$ cat config.mk
export PLATFORM = asap7
export DESIGN_NAME = fetch_unit_flat
export DESIGN_NICKNAME = d
export VERILOG_FILES = /design/src/rtl/fetch_unit_if.sv /design/src/rtl/fetch_unit.sv /design/src/flat_wrapper.sv
export SDC_FILE = /design/constraint.sdc
export NUM_CORES = 1
export LEC_CHECK = 0
export ABC_CLOCK_PERIOD_IN_PS = 390
export BUFFER_PORTS_ARGS = -buffer_cell BUFx2_ASAP7_75t_R
export CORE_ASPECT_RATIO = 0.9
export CORE_MARGIN = 2
export CORE_UTILIZATION = 45
export CORNER = TC
export CTS_CLUSTER_SIZE = 16
export DETAILED_ROUTE_END_ITERATION = 16
export PLACE_DENSITY = 0.67
export SLEW_MARGIN = 20
export SYNTH_ARGS = -nofsm -noshare
export SYNTH_HDL_FRONTEND = slang
export SYNTH_SLANG_ARGS = --single-unit
$ cat constraint.sdc
# times in ps, capacitances in fF
create_clock -name clk -period 390 [get_ports clk]
set_input_delay 39 -clock clk [delete_from_list [all_inputs] [get_ports clk]]
set_output_delay 39 -clock clk [all_outputs]
set_load 2 [all_outputs]
$ cat src/rtl/fetch_unit_if.sv
// fetch_unit_if: instruction-memory, redirect and decode-side signals of the
// fetch stage. The master side is the fetch unit.
interface fetch_unit_if;
    logic        imem_req;
    logic [31:0] imem_addr;
    logic        imem_gnt;
    logic        imem_rvalid;
    logic [31:0] imem_rdata;
    logic        br_taken;
    logic [31:0] br_target;
    logic        id_valid;
    logic        id_ready;
    logic [31:0] id_instr;
    logic [31:0] id_pc;

    modport master (
        output imem_req,
        output imem_addr,
        input  imem_gnt,
        input  imem_rvalid,
        input  imem_rdata,
        input  br_taken,
        input  br_target,
        output id_valid,
        input  id_ready,
        output id_instr,
        output id_pc
    );

    modport slave (
        input  imem_req,
        input  imem_addr,
        output imem_gnt,
        output imem_rvalid,
        output imem_rdata,
        output br_taken,
        output br_target,
        input  id_valid,
        output id_ready,
        input  id_instr,
        input  id_pc
    );
endinterface

$ cat src/rtl/fetch_unit.sv
// fetch_unit: single-outstanding instruction fetch feeding a 2-entry buffer.
// Optional macro FETCH_MISALIGN_TRAP_EN: unaligned redirect halts fetch.
module fetch_unit #(
    parameter logic [31:0] RESET_PC  = 32'h0000_0000,
    parameter int          BUF_DEPTH = 2
) (
    input  logic         clk,
    input  logic         rst,
    fetch_unit_if.master bus
`ifdef FETCH_MISALIGN_TRAP_EN
    ,
    output logic         misalign
`endif
);

    localparam logic [1:0] ST_RUN  = 2'd0;
    localparam logic [1:0] ST_WAIT = 2'd1;
    localparam logic [1:0] ST_HALT = 2'd2;
    localparam logic [1:0] FULL    = 2'(BUF_DEPTH);

    logic [1:0]  state_q, state_d;
    logic [31:0] pc_q, pc_d;
    logic [31:0] tag_q, tag_d;
    logic        stale_q, stale_d;
    logic [1:0]  cnt_q, cnt_d;
    logic        head_q, head_d;
    logic        mis_q, mis_d;
    logic [31:0] bpc_q [BUF_DEPTH];
    logic [31:0] bins_q [BUF_DEPTH];

    logic        redir;
    logic        trap;
    logic        req;
    logic        gnt;
    logic        rsp;
    logic        push;
    logic        pop;
    logic        wr_idx;
    logic [31:0] tgt;

    // A redirect in HALT is ignored: only reset leaves that state.
    assign redir = bus.br_taken && (state_q != ST_HALT);
    assign tgt   = {bus.br_target[31:2], 2'b00};

`ifdef FETCH_MISALIGN_TRAP_EN
    assign trap     = redir && (bus.br_target[1:0] != 2'b00);
    assign misalign = mis_q;
`else
    logic unused_tgt_lo;
    assign unused_tgt_lo = ^bus.br_target[1:0];
    assign trap          = 1'b0;
`endif

    // One request in flight at most; buffer room counts the in-flight word.
    assign req = !rst && (state_q == ST_RUN) && !bus.br_taken
               && (cnt_q < FULL);
    assign gnt = req && bus.imem_gnt;
    assign rsp = (state_q == ST_WAIT) && bus.imem_rvalid;

    // Redirect wins over both buffer ports in the same cycle.
    assign push   = rsp && !stale_q && !redir;
    assign pop    = bus.id_valid && bus.id_ready && !redir;
    assign wr_idx = head_q ^ cnt_q[0];

    assign bus.imem_req  = req;
    assign bus.imem_addr = pc_q;
    assign bus.id_valid  = (cnt_q != 2'd0);
    assign bus.id_instr  = bins_q[head_q];
    assign bus.id_pc     = bpc_q[head_q];

    // Next-state: fetch FSM, PC, stale tracking and buffer occupancy.
    always_comb begin
        state_d = state_q;
        pc_d    = pc_q;
        tag_d   = tag_q;
        stale_d = stale_q;
        cnt_d   = cnt_q;
        head_d  = head_q;
        mis_d   = mis_q;

        if (rsp) begin
            state_d = ST_RUN;
            stale_d = 1'b0;
        end

        if (gnt) begin
            state_d = ST_WAIT;
            pc_d    = pc_q + 32'd4;
            tag_d   = pc_q;
        end

        if (push && !pop) begin
            cnt_d = cnt_q + 2'd1;
        end else if (pop && !push) begin
            cnt_d = cnt_q - 2'd1;
        end

        if (pop) begin
            head_d = ~head_q;
        end

        if (redir) begin
            pc_d   = tgt;
            cnt_d  = 2'd0;
            head_d = 1'b0;
            if ((state_q == ST_WAIT) && !bus.imem_rvalid) begin
                stale_d = 1'b1;
            end
            if (trap) begin
                state_d = ST_HALT;
                mis_d   = 1'b1;
            end
        end
    end

    // Control registers with synchronous reset.
    always_ff @(posedge clk) begin
        if (rst) begin
            state_q <= ST_RUN;
            pc_q    <= RESET_PC;
            tag_q   <= 32'd0;
            stale_q <= 1'b0;
            cnt_q   <= 2'd0;
            head_q  <= 1'b0;
            mis_q   <= 1'b0;
        end else begin
            state_q <= state_d;
            pc_q    <= pc_d;
            tag_q   <= tag_d;
            stale_q <= stale_d;
            cnt_q   <= cnt_d;
            head_q  <= head_d;
            mis_q   <= mis_d;
        end
    end

    // Buffer storage: cleared on reset so decode sees zeros.
    always_ff @(posedge clk) begin
        if (rst) begin
            for (int i = 0; i < BUF_DEPTH; i++) begin
                bpc_q[i]  <= 32'd0;
                bins_q[i] <= 32'd0;
            end
        end else if (push) begin
            bpc_q[wr_idx]  <= tag_q;
            bins_q[wr_idx] <= bus.imem_rdata;
        end
    end

endmodule

$ cat src/flat_wrapper.sv
// flat-port wrapper written by rule: the top's interface ports become plain ports
module fetch_unit_flat 
#(
    parameter logic [31:0] RESET_PC  = 32'h0000_0000,
    parameter int          BUF_DEPTH = 2
)
  (clk, rst, bus_imem_req, bus_imem_addr, bus_imem_gnt, bus_imem_rvalid, bus_imem_rdata, bus_br_taken, bus_br_target, bus_id_valid, bus_id_ready, bus_id_instr, bus_id_pc);
  fetch_unit_if bus_i ();
  input  logic clk;
  input  logic rst;
  output wire logic [$bits(bus_i.imem_req)-1:0] bus_imem_req;
  output wire logic [$bits(bus_i.imem_addr)-1:0] bus_imem_addr;
  input wire logic [$bits(bus_i.imem_gnt)-1:0] bus_imem_gnt;
  input wire logic [$bits(bus_i.imem_rvalid)-1:0] bus_imem_rvalid;
  input wire logic [$bits(bus_i.imem_rdata)-1:0] bus_imem_rdata;
  input wire logic [$bits(bus_i.br_taken)-1:0] bus_br_taken;
  input wire logic [$bits(bus_i.br_target)-1:0] bus_br_target;
  output wire logic [$bits(bus_i.id_valid)-1:0] bus_id_valid;
  input wire logic [$bits(bus_i.id_ready)-1:0] bus_id_ready;
  output wire logic [$bits(bus_i.id_instr)-1:0] bus_id_instr;
  output wire logic [$bits(bus_i.id_pc)-1:0] bus_id_pc;
  assign bus_imem_req = bus_i.imem_req;
  assign bus_imem_addr = bus_i.imem_addr;
  assign bus_i.imem_gnt = bus_imem_gnt;
  assign bus_i.imem_rvalid = bus_imem_rvalid;
  assign bus_i.imem_rdata = bus_imem_rdata;
  assign bus_i.br_taken = bus_br_taken;
  assign bus_i.br_target = bus_br_target;
  assign bus_id_valid = bus_i.id_valid;
  assign bus_i.id_ready = bus_id_ready;
  assign bus_id_instr = bus_i.id_instr;
  assign bus_id_pc = bus_i.id_pc;
  fetch_unit #(.RESET_PC(RESET_PC), .BUF_DEPTH(BUF_DEPTH)) u_core (.clk(clk), .rst(rst), .bus(bus_i));
endmodule
==> results list, run 1 <==
* Time the final worst path needs with I/O delays and setup: approximately 380 ps
- The share of the Yosys chip area taken by registers is 0.422.
- After routing the design area is about 160 um2.
* Vert. Die Dim: between 20 and 25 um
- Entering global routing, the biggest net connects 86 pins.
- In the finished design, the share of the clock period the worst path needs comes to 0.965.
- Number of hold violations in the final report: 0
- Setup repair after global routing left no endpoint under its margin.
- Sequential Area: between 50 and 60 um2
- Number of DRC markers after the initial detailed-route iteration: 256
- CTS H-tree depth: 4
- The total count of max-transition violations in the final report came to 0.
- After synthesis the cells add up to 131 um2.
* Placed wire-length estimate: about 2.1 mm
* Max Clock Skew: approximately 6.3 ps
- Dividing total power by cell area gives a power density of between 7000 and 8000 nW/um2.
- PortBufs: 161
* Register-to-register setup slack: roughly 69 ps
* Buf+Inv Stages, Crit Path: 2
* Number of primary I/O pins: roughly 170
- Fill count: between 1,500 and 2,000
- Fraction of layout instances using a drive strength above 1: 0.415
* Dominant delay contributor by cell family on the critical path: flip-flops
- The worst-case IR drop observed on VDD is roughly 3.4 mV.
- Via count of the first global-routing pass: 9,005
* Critical Path RT: roughly 350 ps
- In this run the static leakage power is approximately 160 nW.
- At the end of routability-driven placement, the weighted congestion stood at ~0.56.
- For this run, the post-layout net count is 1,313.
* Initial core utilization: 0.460
* Slew HR: 0.460
- Clock-pin slew was measured on the worst setup and hold paths at 18 ps.
- Maximum operating frequency: between 2000 and 3000 MHz
- Worst-skew pair later-pin latency: 86 ps
- Max-cap violations in this run came to 0.
- Data arrives at the worst endpoint at between 300 and 400 ps.
- Antenna-violating nets left: 0
- Routed length per placed instance: 2.26 um
- After routing, the total negative slack on setup checks comes to 0 ps.
- The first TritonRoute pass finished after 4 iterations.
- The floorplan has 59 rows.
* Die area: about 440 um2
* Remaining Overflow, GRT: 0
- Aggregate routed wire length: 3.10 mm
- Clock Sink Count: 190
* Antenna diode instance count: 0
- CTS tree: built
* Number of buffers on the longest clock path: 2
* Cell with the largest stage delay on the worst path: DFFHQNx3
* Average cell area after synthesis: between 0.1 and 0.15 um2
- Distinct cell type count of the synthesized netlist: 28
* Delay of the slowest cell on the worst path: between 100 and 150 ps
- Placed cell area: 143 um2
- For this run, the number of Yosys warnings is 1.
- The signal on the critical path passes through BUFx6f > NAND2x1 > OA21x2 > BUFx2.
* Overall track demand over capacity in global routing: 0.0832
* DRC viols: 0
- Detailed routing inserted a total of between 9,000 and 10,000 vias.
- For the pin with the worst max-slew slack, the measured transition is 173 ps.
- From synthesis to final layout, the design area changed by 18.9%.
- Kind of critical path: reg -> out
- Total CTS buffers: 17
- Flops & latches, synth: 190
- The multi-input combinational cells in the finished layout cover a total of about 64 um2.
- Post-Syn Instances: 1,030
* Total of cells resized after clock tree synthesis: 0
- Result of the run: completed
- First-pass GRT wire length: about 4.8 mm
- Buffer cell driving the clock tree root: BUFx4
- Final Setup Violations: 0
* CP endpoint kind: primary output
- Worst hold path type: in -> reg
- The floorplan step defined a core boundary enclosing 286 um2.
- Width of the die: approximately 22 um
- STA classifies the critical path startpoint as a flip-flop.
- In the routed layout, each cell is associated on average with a via count of just over 7.
- Top fanout value on the critical path: 44
==> what timing repair did <==
item | CTS | global route
endpoints found under the setup margin | 0 | 0
endpoints found under the hold margin | 97 | 2
setup buffers | 0 | 0
hold buffers | 97 | 2
==> path summary, 6_finish.rpt <==
kind                                            endpoint  depth (start not counted)                    start
worst max-delay path                     bus_id_instr[0]                          4                flip-flop
worst min-delay path                     u_core.cnt_q[1]                          4             bus_id_ready
worst max register to register  u_core.bus.imem_addr[21]                          5  u_core.bus.imem_addr[8]
worst min register to register        u_core.bpc_q[0][3]                          1          u_core.tag_q[3]
==> synth_stat cells <==
library cell	n	area [um2]
BUFx3	2	0.175
NOR3x1	1	0.160
AND4x1	4	0.408
AOI21x1	14	1.63
OA21x2	153	15.6
NOR2x1	22	1.92
BUFx2	91	6.63
OR5x1	3	0.350
AND2x2	3	0.262
BUFx6f	1	0.146
OAI21x1	99	11.5
NAND2x1	95	8.31
XNOR2x2	8	1.28
NAND3x1	2	0.321
OR3x1	83	7.26
XOR2x2	1	0.160
OR4x1	22	2.25
OR4x2	1	0.117
OA211x2	31	3.62
OR3x2	2	0.204
INVx1	104	4.55
XNOR2x1	1	0.175
DFFHQNx1	190	55.4
AO21x1	59	5.16
AO32x1	17	1.98
AND3x1	16	1.40
TIELOx1	1	0.0437
OR2x2	4	0.350
==> layer usage <==
metal	part of all wire	vias to the layer above	global-route usage	wire, um
M1	-	3926	-	-
M2	0.41	5390	0.203	1290
M3	0.45	551	0.156	1400
M4	0.099	119	0.0272	306
M5	0.034	2	0.0203	104
M6	0	0	0	0
M7	0	-	0	0
==> worst min-delay path, delay by kind of cell <==
family	cells	cell delay, ps
AO/OA/AOI/OAI	1	10
AND/OR/NAND/NOR	1	17
buffers and inverters	2	37
==> stage by stage <==
stage               total power, W  setup slack, ps  hold WS, ps   util  instances
global placement          0.000734             71.2         57.5  0.499       1243
CTS                        0.00123             23.6        0.477  0.547       1371
floorplan                 0.000703             92.5         47.5      -       1033
detailed placement        0.000734             70.4         57.8  0.499       1243
global route               0.00125             10.2        0.332  0.547       1373
finish                     0.00122             13.7         5.52  0.547       1373
==> sequential cells by signal, indices dropped and copies added (netlist names), named ones only <==
signal,count
u_core.bins_q,64
u_core.bpc_q,60
u_core.bus.imem_addr,30
u_core.cnt_q,2
u_core.head_q,1
u_core.stale_q,1
u_core.state_q,1
u_core.tag_q,30
==> power by group <==
group	internal [W]	leakage, nW	switching (W)	total [W]
Sequential	0.000592	42.0	0.0000174	0.000610
Clock	0.000259	8.16	0.000234	0.000493
Combinational	0.0000598	107	0.0000595	0.000119
Total	0.000911	158	0.000311	0.00122
==> kinds of logic (layout without fill, tap and decap cells) <==
logic type      count (synthesis)  in the layout  synth area share
compound gates                373            373             0.301
xor+xnor                       10             10            0.0123
buf+inv                       198            420            0.0875
flops                         190            190             0.422
other cells                     1              4          0.000333
simple gates                  258            258             0.177
==> layout make-up <==
class / instances / share of cell area
Multi-Input combinational cell: 641 / 0.413
Sequential cell: 190 / 0.355
Timing Repair Buffer: 285 / 0.139
Inverter: 104 / 0.0292
Clock buffer: 22 / 0.0291
Tap cell: 118 / 0.0220
Clock inverter: 9 / 0.0121
Tie cell: 4 / 0.00112
==> placed cells by master, fill, tap and decap left out, types with 2 or more instances in the layout <==
master	netlist	final
TIELOx1	1	4
CKINVDCx5p33	0	2
AOI21x1	14	14
BUFx2	91	260
AND4x1	4	4
NOR2x1	22	22
AND2x2	3	3
INVx1	104	103
XNOR2x2	8	8
BUFx3	2	18
OA21x2	153	153
AO32x1	17	17
NAND3x1	2	2
BUFx24	0	2
OR3x2	2	2
OR2x2	4	4
OR5x1	3	3
DFFHQNx1	190	189
BUFx10	0	18
OR4x1	22	22
AO21x1	59	59
NAND2x1	95	95
INVx5	0	2
OAI21x1	99	99
OR3x1	83	83
OA211x2	31	31
AND3x1	16	16
BUFx6f	1	6
INVx6	0	3
BUFx4f	0	2
CKINVDCx6p67	0	2
Note: power is estimated with default switching activity, not from simulation.
==> run 2, diff against run 1 <==
--- a/config.mk
+++ b/config.mk
@@ -13,7 +13,7 @@
 export CORNER = TC
 export CTS_CLUSTER_SIZE = 16
 export DETAILED_ROUTE_END_ITERATION = 16
-export PLACE_DENSITY = 0.67
+export PLACE_DENSITY = 0.77
 export SLEW_MARGIN = 20
 export SYNTH_ARGS = -nofsm -noshare
 export SYNTH_HDL_FRONTEND = slang
==> results list, run 2 (synthesis gave the netlist of run 1 again) <==
* Cell-internal power: a little over 0.0009 W
* Slew HR: 0.256
* Clock-pin slew on the worst setup and hold paths: approximately 20 ps
- Design area: roughly 160 um2
- In this run the core area contains between 50 and 60 standard-cell rows.
- Net switching component of the power: approximately 0.00034 W
- STA classifies the critical path startpoint as a flip-flop.
- The via count of the first global-routing pass is about 8,900.
- In this run, the number of DRC markers left after iteration 0 of detailed routing was 202.
- Startpoint of the worst hold path: bus_br_target[14]
* Overall track demand over capacity in global routing: 0.0820
* Static leakage power: roughly 160 nW
- The worst hold path terminates at u_core.bus.imem_addr[14].
* Max Clock Skew: 6.73 ps
* R2R depth: 6
- In the final timing run, aggregate negative setup slack is 0 ps.
- Register ranked first by flip-flop count: u_core.bins_q
* Total CTS buffers: 17
* Top fanout value on the critical path: between 40 and 50
- The number of antenna diodes in the final layout is 0.
- Once layout is complete, the utilization of the core stands at 0.549.
- Maximum operating frequency: around 2700 MHz
- Buffer cell driving the clock tree root: BUFx4
- Register-to-register setup slack: about 56 ps
- Vert. Die Dim: 20.2 um
- Pin placement for this block handled around 170 I/O pins.
* Routed via count: 10,000
* Period utilization: 0.937
* Most common cell after layout, fill and taps aside: BUFx2
- Worst-skew pair later-pin latency: 87 ps
- Clock network fraction of total power: 0.417
- Of the total power, the share spent switching nets is 0.271.
* Number of nets in the final layout: ~1,300
- Max FFs per register: 64
* Kind of critical path: reg -> out
- Largest regs: u_core.bins_q x64, u_core.bpc_q x60
* Largest net degree at the start of global routing: about 110
- Maximum capacitance violations: 0
* Total iterations of the first detailed-routing run: 4
- Fill cells in the final layout number around 1,500.
- Result of the run: completed
- The share of total power dissipated in combinational logic is 0.095.
- In the layout the commonest cells are BUFx2, DFFHQNx1, OA21x2, INVx1, OAI21x1.
- Final Setup Violations: 0
* Chain of cells forming the critical path: BUFx6f > NAND2x1 > OA21x2 > BUFx2
- The number of hold violations in the final report is 0.
* Buf+Inv Stages, Crit Path: 2
- The total count of max-transition violations in the final report came to 0.
* PortBufs: between 150 and 200
* Die area: between 400 and 500 um2
* CTS tree: built
- Delay of the slowest cell on the worst path: 99 ps
* Vias per inst: between 7 and 8
* Placed cell area: between 100 and 150 um2
- Antenna-violating nets left: 0
- End of the worst register-to-register path: u_core.bus.imem_addr[25]
- Of the cells placed in the final design, the portion with a size suffix greater than 1 is 0.416.
- DRC viols: 0
- Total power per unit cell area: ~8000 nW/um2
* Critical Path RT: between 300 and 400 ps
- Placed wire-length estimate: about 2 mm
* Clock Sink Count: 190
- Worst R2R Start: u_core.state_q[0]
* Unrepaired setup endpoints after global routing: no
- Sequential fraction of design power: 0.488
- Worst hold path type: in -> reg
- Floorplan Core Area: approximately 290 um2
* Dominant delay contributor by cell family on the critical path: flip-flops
* Initial core utilization: 0.460
- Data arrives at the worst endpoint at 326 ps.
- Number of buffers on the longest clock path: 2
- Subtracting the final worst setup slack from the clock period gives 365 ps.
- First-pass GRT wire length: between 4 and 5 mm
* Remaining Overflow, GRT: 0
* Cell with the largest stage delay on the worst path: DFFHQNx3
- At the pin with the least slew margin, the transition time is ~240 ps.
* Final GP Congestion: between 0.5 and 0.6
* Width of the die: about 22 um
- The final layout contains routed wiring with a total length of ~3.1 mm.
- STA classifies the critical path endpoint as a primary output.
- After detailed routing, the average wire length per cell comes to between 2 and 2.5 um.
* CTS H-tree depth: 4
- The worst-case IR drop observed on VDD is 2.96 mV.
- Hold path depth: 5
- Total of cells resized after clock tree synthesis: 0
- From synthesis to final layout, the design area changed by 19.3%.
## run 2: cell types whose count changed in the layout (fill, tap and decap cells not counted)
cell,delta
BUFx3,-5
BUFx6f,+3
INVx8,+6
INVx6,-3
BUFx2,+4
CKINVDCx5p33,-1
INVx5,-1
INVx3,+1
BUFx4f,-2
CKINVDCx10,+2
BUFx10,-2
## run 2: timing repair
item                       CTS  global route
setup endpoints to repair    0            19
hold buffers               103             1
hold endpoints to repair    97             1
setup buffers                0             1
## run 2: area by class of cell
type	instances	area [um2]	area share
Timing Repair Buffer	286	21.7	0.138
Multi-Input combinational cell	641	64.5	0.411
Clock inverter	13	2.77	0.0177
Tap cell	118	3.44	0.0219
Sequential cell	190	55.4	0.354
Clock buffer	19	4.24	0.0271
Inverter	104	4.56	0.0291
Tie cell	4	0.175	0.00112
## run 2: worst max-delay path by stage
stage,from,to,slack (ps),cells after the start
3_5_place_dp,u_core.state_q[0],u_core.bus.imem_addr[29],67,6
6_report,flip-flop,bus_id_pc[16],25,4
5_1_grt,flip-flop,bus_id_pc[22],12,4
4_1_cts,flip-flop,bus_id_pc[22],10,4
2_1_floorplan,u_core.bus.imem_addr[9],u_core.bus.imem_addr[21],92,6
3_3_place_gp,u_core.state_q[0],u_core.bus.imem_addr[29],67,6
## run 2: stage by stage
step | power (W) | cells | setup WS [ps] | hold WS, ps
4_1_cts | 0.00126 | 1373 | 9.69 | 0.693
2_1_floorplan | 0.000703 | 1033 | 92.5 | 47.5
3_3_place_gp | 0.000732 | 1238 | 67.3 | 58.2
6_report | 0.00125 | 1375 | 24.7 | 3.84
3_5_place_dp | 0.000733 | 1238 | 67.2 | 58.6
5_1_grt | 0.00128 | 1375 | 12.4 | 0.324
## run 2: worst min-delay path, cell delays in order
cell and delay, ps:
BUFx2 15, BUFx2 17, NAND2x1 8, OA21x2 18, AOI21x1 9
## run 2: per-layer routing
layer / GRT usage / vias up / wire, um
M3: 0.150 / 651 / 1370
M2: 0.197 / 5333 / 1230
M5: 0.0237 / 0 / 130
M7: 0 / - / 0
M1: - / 3930 / -
M4: 0.0311 / 112 / 351
M6: 0 / 0 / 0
## run 2: power by group through the flow
stage / Sequential, W / Clock (W) / Combinational (W)
2_1_floorplan: 0.000628 / 0 / 0.0000752
3_3_place_gp: 0.000632 / 0 / 0.000100
3_5_place_dp: 0.000632 / 0 / 0.000101
4_1_cts: 0.000610 / 0.000527 / 0.000119
5_1_grt: 0.000609 / 0.000545 / 0.000125
6_report: 0.000609 / 0.000521 / 0.000119
==> run 3, diff against run 2 <==
--- a/config.mk
+++ b/config.mk
@@ -8,11 +8,11 @@
 export ABC_CLOCK_PERIOD_IN_PS = 390
 export BUFFER_PORTS_ARGS = -buffer_cell BUFx2_ASAP7_75t_R
 export CORE_ASPECT_RATIO = 0.9
-export CORE_MARGIN = 2
 export CORE_UTILIZATION = 45
 export CORNER = TC
 export CTS_CLUSTER_SIZE = 16
 export DETAILED_ROUTE_END_ITERATION = 16
+export GPL_TIMING_DRIVEN = 0
 export PLACE_DENSITY = 0.77
 export SLEW_MARGIN = 20
 export SYNTH_ARGS = -nofsm -noshare
==> results list, run 3 (synthesis gave the netlist of run 1 again) <==
- Result of the run: completed
- Placed wire-length estimate: 2.35 mm
- Critical Path RT: about 350 ps
- Chain of cells forming the critical path: BUFx2 > BUFx2 > BUFx2 > OA21x2 > BUFx2
- Number of nets in the final layout: between 1,000 and 1,500
* Fill count: 1,482
- Dividing the detail-routed wire length by the instance count gives approximately 2.2 um.
- Number of cells on the critical path: 5
- The number of placed instances, taps included, is 1,310.
* Number of buffers inserted for hold repair after clock tree synthesis: 97
- Summing over every cut layer, the via total after detailed routing is between 10,000 and 15,000.
* Share of total power in combinational logic: 0.100
- After routing the design area is 160 um2.
- In the final timing run, aggregate negative setup slack is 0 ps.
* Slew at the pin with the worst max-slew slack: just under 80 ps
- The via count of the first global-routing pass is ~9,500.
* Initial core utilization: 0.459
- Remaining Overflow, GRT: 0
* Top fanout value on the critical path: 10
* Worst-skew pair later-pin latency: 86 ps
- Finished Layout Cells: 1,440
- Sw Ratio: 0.229
- Once the clock tree was built, the setup fixing pass inserted 0 buffers.
- Max FFs per register: 64
* Hold path depth: 4
- Total iterations of the first detailed-routing run: 4
- The number of hold violations in the final report was 0.
* Unrepaired setup endpoints after global routing: no
- Die area: around 360 um2
* DRC viols: 0
- Register-to-register setup slack: 64 ps
- In this run the worst setup path terminates at bus_id_instr[28].
- Of the cells placed in the final design, the portion with a size suffix greater than 1 is 0.443.
* Highest-count cells in the layout ignoring fill and taps: BUFx2, DFFHQNx1, OA21x2, INVx1, OAI21x1
- Routed length on M4: 342 um
- Cell-internal power: between 0.0009 and 0.001 W
- TritonCTS built the clock tree.
- Final Setup Violations: 0
* Overall track demand over capacity in global routing: 0.105
- Combined area of the multi-input logic cells: roughly 64 um2
- Total CTS buffers: 17
- Final GP Congestion: roughly 0.59
- Register ranked first by flip-flop count: u_core.bins_q
- Clock tree synthesis selected as its root buffer the cell BUFx4.
* Worst R2R Start: u_core.bus.imem_addr[3]
* Delay of the slowest cell on the worst path: approximately 50 ps
* First-pass GRT wire length: ~5 mm
- In the finished design, the share of the clock period the worst path needs comes to 0.899.
* Dominant delay contributor by cell family on the critical path: buffers and inverters
- On the final layout, the worst clock skew is around 6.3 ps.
- The total count of max-transition violations in the final report came to 0.
- Timing analysis after detailed placement gives a worst setup slack of around 76 ps.
- Number of DRC markers after the initial detailed-route iteration: between 150 and 200
- Total power per unit cell area: around 8000 nW/um2
- Worst vdd ir: between 3 and 4 mV
- The clock tree synthesis step divided the H-tree into 4 levels.
* Aggregate routed wire length: roughly 3.2 mm
* Number of primary I/O pins: approximately 170
- Clock-pin slew was measured on the worst setup and hold paths at roughly 18 ps.
- Maximum operating frequency: approximately 2900 MHz
- Once placement finished, the instance area stood at roughly 150 um2.
- Kind of launch point of the worst setup path: flip-flop
* M2 routed wirelength after detailed routing: between 1 and 1.5 mm
- Crit path top cell by count: BUFx2
- In this run the deepest clock path goes through 2 buffers.
- Clock Sink Count: 190
- CP endpoint kind: primary output
- In this run the vertical extent of the chip is 18.2 um.
- Static leakage power: about 160 nW
- PortBufs: around 160
* Largest net degree at the start of global routing: 17
- The area growth from synthesis to layout is 21.8%.
- Across the whole layout, storage elements account for between 50 and 60 um2.
* M3 wire length: around 1.5 mm
- Together, buffers and inverters on the worst path number 4.
- Vias per inst: ~7.3
* R2R depth: 6
- The slowest stage of the critical path belongs to the cell DFFHQNx1.
- Worst hold path type: in -> reg
- The share of total power dissipated in the clock network is 0.422.
* End of the worst register-to-register path: u_core.bus.imem_addr[27]
* Site Rows: between 50 and 60
* Fin util: 0.559
- Most common cell after layout, fill and taps aside: BUFx2
- Width of the die: about 20 um
* Floorplan Core Area: ~290 um2
- Total of cells resized after clock tree synthesis: 0
* Maximum capacitance violations: 0
- Kind of critical path: reg -> out
* Largest regs: u_core.bins_q x64, u_core.bpc_q x60
- The worst pin sits at a relative slew slack of 0.759.
* Worst Setup Slack, final: 39.3 ps
- Data on the critical path arrives at its endpoint at a little over 300 ps.
- The clock period could shrink to approximately 350 ps.
- Net switching component of the power: roughly 0.0003 W
- The repair_antennas step left the layout with diodes totalling 0.
- Sequential fraction of design power: 0.478
* Antenna-violating nets left: 0
## run 3: cell count changes in the layout (fill, tap and decap cells not counted), sizes merged
cell | previous run | this run
BUF | 305 | 380
INV | 112 | 107
CKINVDC | 5 | 0
## run 3: worst reg2reg max path, delay by kind of cell (launching register included)
kind | cells | stage delay, ps
and+or+nand+nor | 4 | 174
AOI/OAI and AO/OA | 1 | 35
DFF | 1 | 77
buffers and inverters | 1 | 32
## run 3: area by class of cell
type,instances,area share
buffer,94,0.0434
sequential,190,0.346
clock inverter,3,0.00164
multi-input combinational,641,0.403
tap,118,0.0215
tie,4,0.00109
timing repair buffer,258,0.117
clock buffer,28,0.0379
inverter,104,0.0284
## run 3: how the worst min path moves through the flow
stage | endpoint | startpoint
floorplan | u_core.bus.imem_addr[22] | bus_br_target[22]
global placement | u_core.bpc_q[0][6] | u_core.tag_q[6]
detailed placement | u_core.bpc_q[0][6] | u_core.tag_q[6]
CTS | u_core.state_q[0] | bus_imem_rvalid
global route | u_core.bus.imem_addr[14] | bus_br_target[14]
finish | u_core.cnt_q[1] | bus_id_ready
## run 3: layer usage
| layer | GRT usage | share of wire |
|---|---|---|
| M2 | 0.251 | 0.39 |
| M3 | 0.206 | 0.47 |
| M4 | 0.0267 | 0.11 |
| M5 | 0.0264 | 0.033 |
| M6 | 0 | 0 |
| M7 | 0 | 0 |
## run 3: through the flow
| stage | total power, W | hold slack (ps) |
|---|---|---|
| 3_3_place_gp | 0.000739 | 58.2 |
| 2_1_floorplan | 0.000703 | 47.5 |
| 4_1_cts | 0.00128 | 0.535 |
| 3_5_place_dp | 0.000740 | 58.2 |
| 6_report | 0.00128 | 4.84 |
| 5_1_grt | 0.00130 | 2.23 |
## run 3: power by group through the flow
stage               logic (W)  clock network, W  registers, W
detailed placement   0.000110                 0      0.000630
global route         0.000133          0.000558      0.000610
floorplan           0.0000752                 0      0.000628
CTS                  0.000126          0.000541      0.000610
global placement     0.000109                 0      0.000630
finish               0.000127          0.000539      0.000610
